File: config.mk
export PLATFORM = ihp-sg13g2
export DESIGN_NAME = add64_issue_stage
export DESIGN_NICKNAME = d
export VERILOG_FILES = /design/src/rtl/add64_issue_stage.sv
export SDC_FILE = /design/constraint.sdc
export NUM_CORES = 1
export LEC_CHECK = 0
export ABC_AREA = 1
export CORE_MARGIN = 18
export CORE_UTILIZATION = 45
export CTS_BUF_LIST = sg13g2_buf_2
export DETAILED_ROUTE_END_ITERATION = 16
export DONT_BUFFER_PORTS = 1
export HOLD_SLACK_MARGIN = 0.08
export SETUP_SLACK_MARGIN = 0.15
export SYNTH_ARGS = -nofsm -noshare
export SYNTH_HDL_FRONTEND = slang
export SYNTH_SLANG_ARGS = --single-unit
File: constraint.sdc
create_clock -name clk -period 6.3 [get_ports clk]
set_clock_uncertainty 0.2 [all_clocks]
set_input_delay 0.315 -clock clk [delete_from_list [all_inputs] [get_ports clk]]
set_output_delay 0.315 -clock clk [all_outputs]
set_load 0.05 [all_outputs]
File: src/rtl/add64_issue_stage.sv
// Issue/capture stage around the combinational lookahead64 adder: registers operands,
// captures the sum and carry, and keeps a running accumulator. `ADD64_OVF_EN adds out_ovf.
module add64_issue_stage #(
    parameter int WIDTH = 64
) (
    input  logic             clk,
    input  logic             rst,
    input  logic             in_valid,
    output logic             in_ready,
    input  logic [WIDTH-1:0] in_a,
    input  logic [WIDTH-1:0] in_b,
    input  logic [1:0]       in_mode,
    output logic [WIDTH-1:0] adder_a,
    output logic [WIDTH-1:0] adder_b,
    input  logic [WIDTH-1:0] adder_sum,
    output logic             out_valid,
    input  logic             out_ready,
    output logic [WIDTH-1:0] out_sum,
    output logic             out_carry,
`ifdef ADD64_OVF_EN
    output logic             out_ovf,
`endif
    output logic [WIDTH-1:0] acc_q
);
    localparam int MSB = WIDTH - 1;

    typedef enum logic [1:0] {IDLE, OPER, HOLD} state_t;

    state_t state, state_nx;
    logic   accept;
    logic   upd_acc;

    always_comb begin
        state_nx  = state;
        in_ready  = 1'b0;
        out_valid = 1'b0;
        case (state)
            IDLE: begin
                in_ready = !rst;
                if (in_valid) state_nx = OPER;
            end
            OPER: state_nx = HOLD;
            HOLD: begin
                out_valid = 1'b1;
                in_ready  = !rst && out_ready;
                if (out_ready) state_nx = in_valid ? OPER : IDLE;
            end
            default: state_nx = IDLE;
        endcase
    end

    assign accept = in_valid && in_ready;

    always_ff @(posedge clk or posedge rst) begin
        if (rst) state <= IDLE;
        else     state <= state_nx;
    end

    // Operands stay put on the adder for the whole OPER cycle; the mode decision is
    // latched as a single "update accumulator" flag for the capture edge.
    always_ff @(posedge clk or posedge rst) begin
        if (rst) begin
            adder_a <= '0;
            adder_b <= '0;
            upd_acc <= 1'b0;
        end else if (accept) begin
            case (in_mode)
                2'b01: begin
                    adder_a <= acc_q;
                    adder_b <= in_b;
                    upd_acc <= 1'b1;
                end
                2'b10: begin
                    adder_a <= in_a;
                    adder_b <= '0;
                    upd_acc <= 1'b1;
                end
                default: begin
                    adder_a <= in_a;
                    adder_b <= in_b;
                    upd_acc <= 1'b0;
                end
            endcase
        end
    end

    // Capture happens only on the OPER->HOLD edge, so results hold under backpressure.
    always_ff @(posedge clk or posedge rst) begin
        if (rst) begin
            out_sum   <= '0;
            out_carry <= 1'b0;
            acc_q     <= '0;
        end else if (state == OPER) begin
            out_sum   <= adder_sum;
            out_carry <= (adder_a[MSB] & adder_b[MSB]) |
                         ((adder_a[MSB] ^ adder_b[MSB]) & ~adder_sum[MSB]);
            if (upd_acc) acc_q <= adder_sum;
        end
    end

`ifdef ADD64_OVF_EN
    always_ff @(posedge clk or posedge rst) begin
        if (rst)                 out_ovf <= 1'b0;
        else if (state == OPER)  out_ovf <= (adder_a[MSB] == adder_b[MSB]) &&
                                            (adder_sum[MSB] != adder_a[MSB]);
    end
`endif

endmodule
==> flow_metrics.py, run 1 <==
metrics = {
    "hold_path": {
        "hold_depth": 2,
        "hp-class": "flop to flop",
    },
    "synthesis": {
        "synth_top_area_cell": "dfrbpq_1",
        "avgSynthCellArea_um2": 16.4,
        "synth_top_cell_area_share_pct": 58.0,
        "ys_top_cells_by_area": "dfrbpq_1, nand2_1, o21ai_1",
        "ys_types": 17,
        "synth_comb_area_leader": "simple AND/OR/NAND/NOR gates",
        "synth-seq-area-share_pct": 58.0,
        "synth_compound_area_share_pct": 5.41,
        "syn_area_um2": 22000,
        "syn-num-nets": 1536,
        "synth_xor_area_share_pct": 0,
        "muxShareOfSynthArea_pct": 0,
        "yosys_warnings": 1,
        "synthCells": 1338,
        "synth_seq_cells": 260,
        "synth-simple-area-share_pct": 28.8,
    },
    "timing": {
        "drv_fanout": 1,
        "maxSlewViolCount": 0,
        "fin_hold_ws_ps": 122,
        "tightest_slew_ps": 470,
        "layout_min_cycle_time_ps": 2470,
        "slew_headroom_pct": 81.3,
        "rsz0062_at_grt": "no",
        "max_freq_mhz": 406,
        "period_share_pct": 39.1,
        "fin_ws_ps": 3830,
        "finalSetupViolations": 0,
        "hold_viol_final": 0,
        "tns_ps": 0,
    },
    "floorplan": {
        "core-area_um2": 48300,
        "die-area_um2": 66000,
        "die_w_um": 257,
        "die_h_um": 257,
        "num_tap_cells": 0,
        "initial_utilization_pct": 45.4,
        "ios": 457,
        "std_cell_rows": 58,
    },
    "drt": {
        "route.detailed.drc": 0,
        "drt_iter0_markers": 835,
        "totalWireLength_um": 58300,
        "wl_per_cell_um": 32.5,
        "ant_nets": 0,
        "via_per_inst": 5.99,
        "first_pass_iters": 5,
        "num_vias": 10700,
    },
    "status": {
        "status": "finished, violations left",
        "violations": "max-fanout violations",
    },
    "power_and_ir_drop": {
        "ir_drop_mv": 3.48,
        "leakagePower_nw": 1520,
        "power.total_mw": 5.71,
        "p_per_area_nw_per_um2": 209,
    },
    "final_layout": {
        "diodes": 0,
        "drive_above_1_share_pct": 10.4,
        "layout_common_cells": "nand2_1, dlygate4sd3_1, dfrbpq_1, buf_1, o21ai_1",
        "fin_nets": 1961,
        "nFillCells": 2494,
        "seqCellArea_um2": 12700,
        "final_area_um2": 27300,
        "final_common_cell": "nand2_1",
        "multi_input_area_um2": 7510,
        "area_growth_pct": 24.3,
    },
    "global_routing": {
        "metal4_usage_pct": 0.599,
        "grt-ovfl-total": 0,
        "antenna_found_initial": 0,
        "grt_pass1_vias": 10700,
        "grt_max_degree": 67,
        "grtUsagemetal3_pct": 17.5,
        "top_usage_layer": "Metal2",
        "grt_use_metal2_pct": 28.6,
        "grt_pass1_wl_um": 85300,
        "grt_use_total_pct": 11.4,
    },
    "worst_setup_path": {
        "cp.required_ps": 6440,
        "reg2regPathDepth": 10,
        "cp.arrival_ps": 2600,
        "critPathMaxStageDelay_ps": 400,
        "end_kind": "flop",
        "path_max_fanout": 8,
        "cpMostUsedCell": "nand2_1",
        "worst-setup-path-type": "input pin to flop",
        "slowest_stage": "dlygate4sd3_1",
        "critPathLaunchType": "input pin",
        "cp_cell_sequence": "inv_1 > nand2_1 > buf_1 > buf_1 > nand2_1 > nand2_1 > dlygate4sd3_1 > nand2_1 > dlygate4sd3_1 > nand2_1 > dlygate4sd3_1",
    },
    "place": {
        "io_buffers": 0,
        "dp_hpwl_um": 42200,
        "gp_congestion": 0.581,
        "pre_cts_ws_ps": 4070,
        "placed_cell_area_um2": 21700,
    },
    "clock_tree": {
        "clk_pin_slew_ps": 50,
        "numCtsBuffers": 77,
        "cts_root_buf": "buf_2",
        "clock_path_buffers": 3,
        "h-tree-depth": 4,
        "holdBufCountCts": 287,
        "insertion_delay_ps": 450,
        "cts_tree": "done",
        "cts.repair.resized": 0,
        "cts_setup_buffers": 0,
        "cts.sinks": 260,
    },
    "job": {
        "maxCapViolCount": 0,
    },
}
routing by layer:
layer | up-vias | wire length, um | part of all wire (%)
Metal2 | 5080 | 29900 | 51
Metal4 | 5 | 3130 | 5.4
Metal1 | 5225 | - | -
Metal3 | 439 | 25200 | 43
Metal5 | - | 24 | 0.041
where the power goes:
part	switching, mW	internal, mW	total (mW)
Combinational	0.344	0.353	0.697
Sequential	1.33	3.00	4.33
Clock	0.413	0.265	0.680
Total	2.09	3.62	5.71
area by class of cell:
cell class | instances | area share, %
Timing Repair Buffer | 435 | 21.1
Multi-Input combinational cell | 917 | 27.5
Clock inverter | 28 | 0.565
Sequential cell | 260 | 46.7
Inverter | 72 | 1.44
Clock buffer | 81 | 2.69
registers in the layout, indices dropped and copies added (netlist names):
| signal | flops |
|---|---|
| out_carry | 1 |
| adder_b | 64 |
| out_sum | 64 |
| acc_q | 64 |
| state | 2 |
| upd_acc | 1 |
| adder_a | 64 |
synth_stat cells:
cell	instances
nor3_1	1
o21ai_1	129
nand2_2	102
nand2_1	547
nor2b_1	64
nor2_2	2
nand3_1	66
buf_8	3
inv_1	72
nor2_1	2
dfrbpq_1	260
buf_1	8
buf_4	14
nand2b_1	2
a21oi_1	2
buf_16	11
buf_2	53
critical path, delay by kind of cell:
kind          cells  cell delay, ps
buf+inv           6            1740
simple gates      5             560
cell families (layout without fill, tap and decap cells):
group / after synthesis / count (layout)
buffers and inverters: 161 / 616
and+or+nand+nor: 786 / 786
DFF: 260 / 260
AOI/OAI and AO/OA: 131 / 131
stage by stage:
| step | std cells | utilization [%] |
|---|---|---|
| 3_3_place_gp | 1397 | 45.0 |
| 5_1_grt | 1793 | 56.5 |
| 3_5_place_dp | 1397 | 45.0 |
| 4_1_cts | 1793 | 56.5 |
| 2_1_floorplan | 1338 | - |
| 6_report | 1793 | 56.5 |
final timing paths:
check                                     endpoint  slack (ps)                  from
setup / recovery           adder_a[47]$_DFFE_PP0P_        3830            in_mode[1]
hold / removal                 upd_acc$_DFFE_PP0P_         120   upd_acc$_DFFE_PP0P_
setup reg to reg           adder_b[34]$_DFFE_PP0P_        4150  state[0]$_DFFE_PP0P_
hold reg to reg                upd_acc$_DFFE_PP0P_         120   upd_acc$_DFFE_PP0P_
max in group asynchronous  adder_b[21]$_DFFE_PP0P_        4080                   rst
min in group asynchronous    out_carry$_DFFE_PP0P_         360                   rst
Power figures use the tool's default switching activity.
==> inputs of run 2 (changes only) <==
--- a/config.mk
+++ b/config.mk
@@ -5,7 +5,7 @@
 export SDC_FILE = /design/constraint.sdc
 export NUM_CORES = 1
 export LEC_CHECK = 0
-export ABC_AREA = 1
+export ABC_AREA = 0
 export CORE_MARGIN = 18
 export CORE_UTILIZATION = 45
 export CTS_BUF_LIST = sg13g2_buf_2
==> constraint.sdc (replaced) <==
create_clock -name clk -period 2.6 [get_ports clk]
set_clock_uncertainty 0.2 [all_clocks]
set_input_delay 0.13 -clock clk [delete_from_list [all_inputs] [get_ports clk]]
set_output_delay 0.13 -clock clk [all_outputs]
set_load 0.05 [all_outputs]
==> run 2 against run 1 <==
- synthesized cell count shrank 47%
- clock power rose to 2.6 times the previous value
- non-clock buffer count increased by 64
- sequential share of layout area shrank 0.30 points
- die area fell by 6.7%
- setup slack got worse by 3400 ps
- sequential power grew to 2.6 times the previous value
- routed wire length decreased by 2.8%
- critical endpoint is now acc_q[55]$_DFFE_PP0P_
- the flow finishes with violations (negative hold slack, max-fanout violations)
- sequential cell count stayed put
- first-iteration DRC count decreased by 22%
- synthesized area down 7.7%
- power rose to 2.7 times the previous value
==> flow_metrics.py, run 2 <==
metrics = {
    "worst_setup_path": {
        "end_kind": "flop",
        "critPathLaunchType": "flop",
        "cp.required_ps": 2760,
        "cp.arrival_ps": 2320,
        "rrSetupSlack_ps": 430,
        "worst-setup-path-type": "flop to flop",
        "path_max_fanout": 8,
    },
    "timing": {
        "period_share_pct": 83.3,
        "finalSetupViolations": 0,
        "max_freq_mhz": 462,
        "tightest_slew_ps": 828,
        "tns_ps": 0,
        "maxSlewViolCount": 0,
        "drv_fanout": 1,
        "layout_min_cycle_time_ps": 2170,
        "slew_headroom_pct": 67.0,
        "fin_hold_ws_ps": -336,
        "rsz0062_at_grt": "no",
        "hold_viol_final": 125,
        "fin_ws_ps": 434,
    },
    "global_routing": {
        "grt_max_degree": 17,
        "grt_pass1_vias": 7676,
        "antenna_found_initial": 1,
        "grt_pass1_wl_um": 69000,
        "grt-ovfl-total": 0,
        "grt_use_total_pct": 10.1,
    },
    "floorplan": {
        "core-area_um2": 44000,
        "std_cell_rows": 55,
        "initial_utilization_pct": 46.0,
        "die-area_um2": 61600,
        "die_w_um": 248,
        "num_tap_cells": 0,
        "die_h_um": 248,
        "ios": 457,
    },
    "final_layout": {
        "final_area_um2": 27500,
        "layout_common_cells": "dlygate4sd3_1, mux2_1, dfrbpq_1, buf_1, buf_2",
        "instances_no_fill": 1272,
        "diodes": 0,
        "fin_nets": 1440,
        "final_common_cell": "dlygate4sd3_1",
        "area_growth_pct": 35.6,
        "drive_above_1_share_pct": 8.65,
    },
    "place": {
        "dp_hpwl_um": 37100,
        "dp_cells": 773,
        "placed_cell_area_um2": 20200,
        "gp_congestion": 0.591,
        "io_buffers": 0,
        "pre_cts_ws_ps": 795,
    },
    "synthesis": {
        "synth_seq_cells": 260,
        "synth-seq-area-share_pct": 62.9,
        "ys_types": 19,
        "ys_top_cells_by_area": "dfrbpq_1, mux2_1, and2_1",
        "synth_top_cell_area_share_pct": 62.9,
        "synth_top_area_cell": "dfrbpq_1",
        "yosysMostFrequentCell": "mux2_1",
        "syn_area_um2": 20300,
        "avgSynthCellArea_um2": 28.7,
        "synthFlopType": "dfrbpq_1",
        "yosys_warnings": 1,
        "syn-num-nets": 905,
        "synthCells": 707,
        "ys_top_cells_by_count": "mux2_1, dfrbpq_1, and2_1",
    },
    "power_and_ir_drop": {
        "leakagePower_nw": 1340,
        "combPwrFrac_pct": 17.1,
        "power.net_switching_mw": 5.46,
        "ir_drop_mv": 4.94,
        "internal-power_mw": 10.1,
        "p_per_area_nw_per_um2": 568,
        "pwr-share-seq_pct": 71.7,
        "sw_frac_of_total_pct": 35.0,
        "p_clk_share_pct": 11.2,
    },
    "drt": {
        "route.detailed.drc": 0,
        "totalWireLength_um": 56600,
        "wl_per_cell_um": 44.5,
        "ant_nets": 0,
        "num_vias": 8316,
        "first_pass_iters": 4,
        "via_per_inst": 6.54,
        "drt_iter0_markers": 653,
    },
    "status": {
        "status": "finished, violations left",
        "violations": "negative hold slack, max-fanout violations",
    },
    "clock_tree": {
        "h-tree-depth": 4,
        "insertion_delay_ps": 490,
        "clock_path_buffers": 3,
        "cts_tree": "done",
        "holdBufCountCts": 177,
        "cts_root_buf": "buf_2",
        "cts_setup_buffers": 0,
        "numCtsBuffers": 77,
        "cts.sinks": 260,
        "clk_pin_slew_ps": 70,
        "cts.repair.resized": 0,
    },
    "job": {
        "maxCapViolCount": 0,
    },
    "hold_path": {
        "hp-class": "input pin to flop",
    },
}
-- run 2: changes by cell type after synthesis, moves of 5 or more --
cell,previous run,this run
nand2_2,102,0
nand2_1,547,3
inv_1,72,2
mux2_1,0,322
buf_2,53,11
buf_8,3,8
nand3_1,66,0
o21ai_1,129,1
buf_4,14,2
nor2b_1,64,2
and2_1,0,64
-- run 2: cell families (layout without fill, tap and decap cells) --
family	after synthesis	after routing	synth area share, %
DFF	260	260	62.9
buffers and inverters	45	610	4.67
muxes	322	322	28.8
AOI/OAI and AO/OA	2	2	0.0896
and+or+nand+nor	78	78	3.53
-- run 2: final timing paths --
check / from / to / depth (start not counted)
worst max-delay path: state[0]$_DFFE_PP0P_ / acc_q[55]$_DFFE_PP0P_ / 7
worst min-delay path: in_a[44] / adder_a[44]$_DFFE_PP0P_ / 2
worst max register to register: state[0]$_DFFE_PP0P_ / acc_q[55]$_DFFE_PP0P_ / 7
worst min register to register: state[0]$_DFFE_PP0P_ / state[1]$_DFFE_PP0P_ / 1
max in group asynchronous: rst / adder_b[52]$_DFFE_PP0P_ / 4
min in group asynchronous: rst / adder_b[34]$_DFFE_PP0P_ / 2
-- run 2: layout make-up --
type / count / area [um^2]
repair buffers: 499 / 7220
multi-input cells: 402 / 6580
inverters: 2 / 16.3
clock buffers: 81 / 735
clock inverters: 28 / 178
fillers: 1827 / 16500
flip-flops and latches: 260 / 12700
-- run 2: routing by layer --
layer   up-vias  track usage, %  wire, um
Metal3      279            15.8     23300
Metal5        -               0        57
Metal4        6           0.382      2400
Metal2     4243            25.3     30800
Metal1     3788               -         -
-- run 2: stage by stage --
step / total power, mW / hold slack [ps] / util [%]
final: 15.6 / -336 / 62.4
after global routing: 16.1 / -415 / 62.4
after CTS: 14.9 / -413 / 54.5
after detailed placement: 12.7 / 36.7 / 45.9
after global placement: 12.6 / 35.3 / 45.9
after floorplan: 12.0 / 21.6 / -
-- run 2: critical path: stages, from the launching register on --
cell	delay (ps)
dfrbpq_1	230
nor2b_1	140
buf_1	200
nand2_1	280
buf_2	220
buf_1	220
mux2_1	200
dlygate4sd3_1	390
-- run 2: power by group through the flow --
| stage | Sequential, mW | Combinational, mW | Clock [mW] |
|---|---|---|---|
| finish | 11.2 | 2.67 | 1.74 |
| CTS | 11.2 | 2.08 | 1.66 |
| floorplan | 10.7 | 1.32 | 0 |
| detailed placement | 11.2 | 1.46 | 0 |
| global route | 11.3 | 2.84 | 1.91 |
| global placement | 11.2 | 1.39 | 0 |
==> inputs of run 3 (changes only) <==
==> constraint.sdc (replaced) <==
create_clock -name clk -period 2 [get_ports clk]
set_clock_uncertainty 0.2 [all_clocks]
set_input_delay 0.1 -clock clk [delete_from_list [all_inputs] [get_ports clk]]
set_output_delay 0.1 -clock clk [all_outputs]
set_load 0.05 [all_outputs]
==> run 3 against run 2 <==
- the flow still finishes with violations (negative hold slack, max-fanout violations)
- via count grew 2.2%
- die area is the same
- first-iteration DRC count grew 4.0%
- sequential cell count is the same
- power grew 28%
- sequential share of layout area shrank 0.55 points
- fmax grew 21%
- routed wire length grew 2.1%
- final cell count grew 2.4%
- clock power grew 29%
- critical endpoint is now adder_a[21]$_DFFE_PP0P_
- non-clock buffer count grew 21
- critical path depth is the same
==> flow_metrics.py, run 3 (synthesis results as in run 2) <==
metrics = {
    "timing": {
        "layout_min_cycle_time_ps": 1790,
        "slew_headroom_pct": 80.6,
        "tightest_slew_ps": 487,
        "hold_viol_final": 114,
        "period_share_pct": 89.6,
        "fin_hold_ws_ps": -345,
        "fin_ws_ps": 208,
        "maxSlewViolCount": 0,
        "drv_fanout": 1,
        "max_freq_mhz": 558,
        "rsz0062_at_grt": "yes",
        "tns_ps": 0,
        "finalSetupViolations": 0,
    },
    "status": {
        "status": "finished, violations left",
        "violations": "negative hold slack, max-fanout violations",
    },
    "global_routing": {
        "grt_pass1_wl_um": 69800,
        "antenna_found_initial": 1,
        "grt_max_degree": 17,
        "grt-ovfl-total": 0,
        "grt_pass1_vias": 7704,
        "grt_use_total_pct": 10.3,
    },
    "clock_tree": {
        "cts_setup_buffers": 0,
        "cts_root_buf": "buf_2",
        "cts.sinks": 260,
        "cts_tree": "done",
        "clock_path_buffers": 3,
        "numCtsBuffers": 78,
        "clk_pin_slew_ps": 60,
        "insertion_delay_ps": 490,
        "h-tree-depth": 4,
    },
    "drt": {
        "first_pass_iters": 5,
        "wl_metal4_um": 2330,
        "via_per_inst": 6.53,
        "route.detailed.drc": 0,
        "wl_per_cell_um": 44.4,
        "num_vias": 8500,
        "routed-wl-metal3_um": 23500,
        "ant_nets": 0,
        "wl_metal2_um": 32000,
        "drt_iter0_markers": 679,
        "totalWireLength_um": 57800,
    },
    "final_layout": {
        "area_growth_pct": 37.2,
        "multi_input_area_um2": 6580,
        "nFillCells": 1852,
        "instances_no_fill": 1302,
        "diodes": 0,
        "seqCellArea_um2": 12700,
        "fin_util_pct": 63.2,
        "drive_above_1_share_pct": 9.22,
        "layout_common_cells": "dlygate4sd3_1, mux2_1, dfrbpq_1, buf_2, buf_1",
        "final_common_cell": "dlygate4sd3_1",
        "final_area_um2": 27800,
        "fin_nets": 1462,
    },
    "hold_path": {
        "hp-class": "input pin to flop",
    },
    "floorplan": {
        "core-area_um2": 44000,
        "num_tap_cells": 0,
        "initial_utilization_pct": 46.0,
        "die_w_um": 248,
        "std_cell_rows": 55,
        "ios": 457,
        "die_h_um": 248,
        "die-area_um2": 61600,
    },
    "power_and_ir_drop": {
        "leakagePower_nw": 1310,
        "p_clk_share_pct": 11.2,
        "ir_drop_mv": 7.32,
        "p_per_area_nw_per_um2": 720,
        "combPwrFrac_pct": 16.0,
        "sw_frac_of_total_pct": 35.3,
        "power.net_switching_mw": 7.07,
        "pwr-share-seq_pct": 72.8,
        "internal-power_mw": 12.9,
    },
    "place": {
        "gp_congestion": 0.602,
        "dp_cells": 783,
        "dp_hpwl_um": 37100,
        "placed_cell_area_um2": 20300,
        "io_buffers": 0,
        "pre_cts_ws_ps": 395,
    },
    "worst_setup_path": {
        "path_max_fanout": 8,
        "cp.required_ps": 2160,
        "end_kind": "flop",
        "cp.arrival_ps": 1950,
        "worst-setup-path-type": "flop to flop",
        "critPathLaunchType": "flop",
    },
    "job": {
        "maxCapViolCount": 0,
    },
}
run 3: cell count changes in the layout (fill, tap and decap cells not counted):
cell,delta
inv_2,-3
buf_2,+13
nand2_1,-1
buf_1,-4
nand2_2,+1
inv_1,+14
buf_8,+1
dlygate4sd3_1,+11
inv_4,-2
run 3: cell type report:
| class | count | share of cell area, % |
|---|---|---|
| flip-flops and latches | 260 | 45.8 |
| inverters | 2 | 0.0588 |
| clock inverters | 37 | 0.757 |
| multi-input cells | 402 | 23.7 |
| clock buffers | 81 | 2.64 |
| repair buffers | 520 | 27.0 |
run 3: worst paths after layout:
check                                     startpoint                       to  slack (ps)  cells after the start
worst max-delay path            state[0]$_DFFE_PP0P_  adder_a[21]$_DFFE_PP0P_         210                      7
worst min-delay path                        in_a[37]  adder_a[37]$_DFFE_PP0P_        -350                      2
worst max register to register  state[0]$_DFFE_PP0P_  adder_a[21]$_DFFE_PP0P_         210                      7
worst min register to register   upd_acc$_DFFE_PP0P_      upd_acc$_DFFE_PP0P_         150                      1
max in group asynchronous                        rst  adder_b[56]$_DFFE_PP0P_        1270                      4
min in group asynchronous                        rst   adder_b[7]$_DFFE_PP0P_        -310                      2
run 3: per-layer routing:
metal | up-vias | GRT usage [%] | part of all wire, %
Metal1 | 3848 | - | -
Metal2 | 4385 | 26.1 | 55
Metal3 | 267 | 16.0 | 41
Metal4 | 0 | 0.120 | 4.0
Metal5 | - | 0 | 0
run 3: critical path, stage by stage (launching register included):
cell and delay, ps:
dfrbpq_1 230, nand2b_2 140, nor3_2 110, buf_8 130, buf_2 110, buf_2 160
mux2_1 200, dlygate4sd3_1 390
run 3: metrics by stage:
step / hold slack [ps] / total power, mW
finish: -345 / 20.0
CTS: -412 / 19.1
global route: -435 / 20.6
floorplan: -8.44 / 15.6
global placement: 0.408 / 16.4
detailed placement: -0.416 / 16.5
run 3: power by group through the flow:
stage | combinational [mW] | sequential, mW | clock (mW)
after floorplan | 1.71 | 13.9 | 0
after global placement | 1.82 | 14.6 | 0
after detailed placement | 1.91 | 14.6 | 0
after CTS | 2.45 | 14.5 | 2.16
after global routing | 3.40 | 14.7 | 2.47
final | 3.20 | 14.6 | 2.25
run 3: timing repair:
| action | CTS | global route |
|---|---|---|
| resized for setup | 0 | 6 |
| endpoints found under the setup margin | 0 | 15 |
| hold buffers | 183 | 218 |
| hold endpoints to repair | 415 | 279 |
